### config.mk
export PLATFORM = ihp-sg13g2
export DESIGN_NAME = pipelined_memory
export DESIGN_NICKNAME = d
export VERILOG_FILES = /design/src/rtl/pipelined_memory.sv
export SDC_FILE = /design/constraint.sdc
export NUM_CORES = 2
export LEC_CHECK = 0
export BUFFER_PORTS_ARGS = -buffer_cell sg13g2_buf_1
export CAP_MARGIN = 20
export CORE_MARGIN = 20
export CORE_UTILIZATION = 50
export CTS_BUF_LIST = sg13g2_buf_8
export DETAILED_ROUTE_END_ITERATION = 6
export PLACE_DENSITY = 0.68
export SLEW_MARGIN = 20
export SYNTH_ARGS = -nofsm -noshare
export SYNTH_HDL_FRONTEND = slang
export SYNTH_SLANG_ARGS = --single-unit
### constraint.sdc
create_clock -name clk -period 2.1 [get_ports clk]
set_input_delay 0.21 -clock clk [delete_from_list [all_inputs] [get_ports clk]]
set_output_delay 0.21 -clock clk [all_outputs]
set_load 0.005 [all_outputs]
### src/rtl/pipelined_memory.sv
// pipelined_memory: single-clock word array with a self-clearing FSM and a
// fully pipelined read path of one or two register stages.
// After reset, or on a clear request, every address is zeroed one per cycle
// while ready is low. User reads and writes are accepted only while ready is high.
module pipelined_memory #(
    parameter int DEPTH        = 8,
    parameter int BIT_SIZE     = 16,
    parameter int READ_LATENCY = 1,
    parameter int BYPASS       = 1
) (
    input  logic                clk,
    input  logic                rst_n,
    input  logic                write_enable,
    input  logic [DEPTH-1:0]    write_addr,
    input  logic [BIT_SIZE-1:0] data_in,
    input  logic                read_enable,
    input  logic [DEPTH-1:0]    read_addr,
    input  logic                clear,
    output logic [BIT_SIZE-1:0] data_out,
    output logic                data_valid,
    output logic                ready
);

    typedef enum logic {
        CLEAR = 1'b0,
        READY = 1'b1
    } state_t;

    state_t               state_q, state_d;
    logic [DEPTH-1:0]     count_q, count_d;

    logic [BIT_SIZE-1:0]  mem [2**DEPTH];

    logic                 mem_we;
    logic [DEPTH-1:0]     mem_waddr;
    logic [BIT_SIZE-1:0]  mem_wdata;

    logic                 wr_acc;
    logic                 rd_acc;
    logic [BIT_SIZE-1:0]  rd_word;

    logic                 s1_valid_q, s1_valid_d;
    logic [BIT_SIZE-1:0]  s1_data_q, s1_data_d;

    assign ready  = (state_q == READY);
    assign wr_acc = write_enable && ready;
    assign rd_acc = read_enable && ready;

    // Next-state logic: clear sweep owns the write port; otherwise user writes pass through.
    always_comb begin
        state_d   = state_q;
        count_d   = count_q;
        mem_we    = 1'b0;
        mem_waddr = write_addr;
        mem_wdata = data_in;
        case (state_q)
            CLEAR: begin
                mem_we    = 1'b1;
                mem_waddr = count_q;
                mem_wdata = '0;
                if (count_q == {DEPTH{1'b1}}) begin
                    state_d = READY;
                    count_d = '0;
                end else begin
                    count_d = count_q + 1'b1;
                end
            end
            READY: begin
                mem_we = wr_acc;
                if (clear) begin
                    state_d = CLEAR;
                    count_d = '0;
                end
            end
            default: begin
                state_d = CLEAR;
                count_d = '0;
            end
        endcase
    end

    // FSM state and clear counter; reset restarts the sweep from address 0.
    always_ff @(posedge clk or negedge rst_n) begin
        if (!rst_n) begin
            state_q <= CLEAR;
            count_q <= '0;
        end else begin
            state_q <= state_d;
            count_q <= count_d;
        end
    end

    // Array storage; contents are zeroed by the clear sweep rather than by reset.
    always_ff @(posedge clk) begin
        if (mem_we) begin
            mem[mem_waddr] <= mem_wdata;
        end
    end

    // Read word selection, forwarding same-address write data when bypass is enabled.
    always_comb begin
        rd_word = mem[read_addr];
        if ((BYPASS != 0) && wr_acc && (write_addr == read_addr)) begin
            rd_word = data_in;
        end
        s1_valid_d = rd_acc;
        s1_data_d  = rd_acc ? rd_word : s1_data_q;
    end

    // First read stage: samples the array at the accepting edge and holds data between reads.
    always_ff @(posedge clk or negedge rst_n) begin
        if (!rst_n) begin
            s1_valid_q <= 1'b0;
            s1_data_q  <= '0;
        end else begin
            s1_valid_q <= s1_valid_d;
            s1_data_q  <= s1_data_d;
        end
    end

    generate
        if (READ_LATENCY == 2) begin : g_lat2
            logic                s2_valid_q, s2_valid_d;
            logic [BIT_SIZE-1:0] s2_data_q, s2_data_d;

            // Second stage forwards valid and captures data only on a valid first-stage word.
            always_comb begin
                s2_valid_d = s1_valid_q;
                s2_data_d  = s1_valid_q ? s1_data_q : s2_data_q;
            end

            // Extra output register carrying both data and valid.
            always_ff @(posedge clk or negedge rst_n) begin
                if (!rst_n) begin
                    s2_valid_q <= 1'b0;
                    s2_data_q  <= '0;
                end else begin
                    s2_valid_q <= s2_valid_d;
                    s2_data_q  <= s2_data_d;
                end
            end

            assign data_out   = s2_data_q;
            assign data_valid = s2_valid_q;
        end else begin : g_lat1
            assign data_out   = s1_data_q;
            assign data_valid = s1_valid_q;
        end
    endgenerate

endmodule

==> qor.csv <==
stage,metric,value,unit
power,Design Power,166,mW
synthesis,Mapped Area,354000,sq um
placement,gpl congestion,0.580,
grt,Tot GR Track Use,15.0,%
sta,Slew HR,69.4,%
worst_setup_path,worst path bufs/invs,7,
placement,placed cell count,19700,
worst_setup_path,"most used cell, CP",buf_2,
floorplan,IO Pins,55,
worst_setup_path,CP Data Required Time,2640,ps
power,Comb pwr share,7.6,%
sta,RSZ-0062 raised after global routing,true,
worst_setup_path,Slowest cell on crit path,a221oi_1,
worst_setup_path,Worst Setup End Kind,flip-flop,
power,worst vdd rail ir drop,15.9,mV
power,P per Cell Area,390,nW/um^2
route,Routed WL,939000,um
synthesis,post-synthesis cell count,13900,
layout,layout cell share with drive strength beyond 1,14.3,%
worst_setup_path,worst path cell trace,buf_1 > buf_16 > buf_2 > buf_2 > buf_2 > buf_2 > mux4_1 > mux2_1 > a221oi_1 > buf_2 > nand3_1 > nand4_1 > o21ai_1,
grt,largest net degree at the start of global routing,17,
run_status,status,finished with violations,
power,Int Power,138,mW
grt,initial antenna violation count,30,
worst_setup_path,Startpoint Class,input port,
worst_setup_path,"Largest stage delay, worst path",350,ps
floorplan,core area,706000,sq um
sta,shortest period the worst path allows,2210,ps
floorplan,Initial Utilization,50.2,%
synthesis,Synth cell types,38,
run_status,violated checks,"fanout limit, setup timing",
floorplan,# rows,222,
sta,Finish-stage setup viols,4,
worst_setup_path,CP Class,in2reg,
synthesis,synth warn,1,
synthesis,register area share after synthesis,57.0,%
layout,area grow syn2layout,19.9,%
power,sequential share of power,64.6,%
sta,worst slew pin tran,767,ps
route,average wire per standard cell,45.8,um
grt,first-pass GRT wire length,1270000,um
sta,fmax,453,MHz
power,Sw Ratio,16.9,%
clocking,CTS Buffer Depth,5,
placement,IO buf count,54,
clocking,"CTS clk-pin slew, worst paths",30,ps
placement,DP HPWL,742000,um
floorplan,chip width,882,um
layout,Reg area,202000,sq um
clocking,Num CTS Buffers,713,
layout,area of the multi-input gates,131000,sq um
clocking,CTS sink count,4122,
sta,final hold violations,0,
grt,vias in the first global route,134000,
flow_run,max cap viols,0,
floorplan,die span in y,882,um
clocking,Clock Latency Late Sink,680,ps
worst_setup_path,arrival time at the worst endpoint,2750,ps
worst_setup_path,cell family with most CP delay,buffers and inverters,
grt,GRT overflow,0,
floorplan,die area,778000,sq um
route,Via density,6.42,
route,residual DRC count,0,
power,Psw,28.1,mW
route,first-pass iteration count of the detailed router,5,
sta,Slew Limit Fails,0,
sta,setup ws final,-107,ps
power,leakage,20600,nW
worst_setup_path,CP Max Fanout,8,
layout,Layout Cells excl Fill,20500,
synthesis,Synth Flop Type,dfrbpq_1,
sta,max-fanout violation count,5,
sta,Final Cycle Share,105,%
sta,Clock Skew,40.6,ps
synthesis,syn_area_per_cell,25.6,sq um
clocking,CTS tree,done,
route,via count,132000,
route,Routed Antenna Nets,0,
route,DRT iter0 DRCs,9639,
floorplan,tap cell count,0,
layout,fin nets,20500,
clocking,# H-tree levels,7,
synthesis,Yosys reg bits,4122,
layout,Filler cells,33500,
worst_hold_path,hold crit path type,in2reg,
clocking,Clk Tree Root Cell,buf_8,
power,clock network power share,27.8,%
## routing by layer
metal   global-route usage [%]  wire [um]
Metal5                   0.204       5490
Metal4                    1.48      59700
Metal3                    25.9     441000
Metal2                    33.1     433000
## flip-flops by register name, summed over array words and instances (netlist names)
register and count:
data_valid 1, data_out 16, count_q 8, mem 4096, ready 1
## synthesized netlist by cell type, drive strengths merged (24+ instances only)
cell type | count | share of area, %
mux2 | 3257 | 17
inv | 29 | 0.045
nor2b | 33 | 0.087
o21ai | 1290 | 3.3
nand2 | 1291 | 2.7
a22oi | 170 | 0.52
nor4 | 24 | 0.077
a21oi | 71 | 0.18
or2 | 24 | 0.061
a221oi | 90 | 0.37
nand4 | 42 | 0.13
nor3 | 38 | 0.099
nand2b | 165 | 0.42
dfrbpq | 4122 | 57
and2 | 71 | 0.18
buf | 1662 | 6.2
mux4 | 1003 | 11
nand3 | 84 | 0.21
nor2 | 340 | 0.78
## power groups by stage
stage | registers, mW | clock network [mW] | logic (mW)
floorplan | 108 | 0 | 7.44
global placement | 108 | 0 | 11.9
detailed placement | 108 | 0 | 11.9
CTS | 107 | 45.7 | 12.0
global route | 107 | 48.6 | 13.1
finish | 107 | 46.2 | 12.7
## layout by cell type, fill, tap and decap left out, types with 19 or more instances in the layout
master / synthesis / routed
nand2_1: 1279 / 1265
buf_16: 3 / 87
o21ai_1: 1290 / 1290
nor2_2: 86 / 105
mux2_1: 3256 / 3256
dlygate4sd3_1: 0 / 19
buf_1: 495 / 1380
nor2b_1: 31 / 29
a21o_1: 19 / 19
nand4_1: 42 / 42
nand2_2: 12 / 26
a221oi_1: 90 / 90
buf_4: 533 / 464
and2_1: 71 / 68
nand2b_1: 165 / 159
nor2_1: 254 / 235
mux4_1: 1003 / 1003
tiehi: 1 / 4096
buf_8: 328 / 1474
dfrbpq_1: 4122 / 4122
a21oi_1: 71 / 70
or2_1: 24 / 24
nor4_1: 23 / 21
a22oi_1: 170 / 170
inv_1: 29 / 33
nand3_1: 84 / 84
nor3_1: 37 / 36
buf_2: 303 / 758
## path summary, 6_finish.rpt
check	from	to	slack [ps]	depth (start not counted)
max	read_addr[0]	data_out[2]	-110	13
min	read_addr[5]	data_out[2]	190	7
max reg2reg	ready	mem[123][11]	0	12
min reg2reg	mem[8][6]	mem[8][6]	280	2
max in group asynchronous	rst_n	ready	1160	4
min in group asynchronous	rst_n	data_out[11]	500	2
## final cells by class
class	instances	share of cell area, %
diodes	10	0.0128
clock buffers	717	3.98
clock inverters	5	0.00683
inverters	29	0.0371
multi-input cells	8058	30.7
flip-flops and latches	4122	47.5
tie cells	4096	6.99
repair buffers	3465	10.8
## timing repair
action	in CTS	in global routing
pin swaps	6	20
endpoints found under the setup margin	745	2066
gates cloned	0	0
hold buffers	18	1
gates resized for setup	29	76
hold endpoints to repair	68	1
setup buffers	15	32
## stage by stage
stage | setup TNS, ps | setup WS (ps) | util (%) | area [sq um] | hold WS [ps]
2_1_floorplan | 0 | 596 | - | 384000 | 260
3_3_place_gp | -39760 | -930 | 57.6 | 407000 | 269
3_5_place_dp | -56610 | -1220 | 57.6 | 407000 | 275
4_1_cts | -59.6 | -23.4 | 60.1 | 424000 | 13.7
5_1_grt | -4440 | -53.3 | 60.2 | 425000 | 8.31
6_report | -170 | -107 | 60.2 | 425000 | 192
## tightest hold or removal path: cells and delay by family
| kind | cells | cell delay [ps] |
|---|---|---|
| buffers and inverters | 3 | 300 |
| AOI/OAI and AO/OA | 3 | 250 |
| and+or+nand+nor | 1 | 60 |
## cell families after synthesis
family / after synthesis / synth area share [%]
xor+xnor: 12 / 0.0491
buf+inv: 1691 / 6.24
flops: 4122 / 57.0
mux: 4260 / 27.5
simple gates: 2146 / 4.85
other cells: 1 / 0.00205
compound gates: 1640 / 4.44
(Power assumes the default switching activity.)
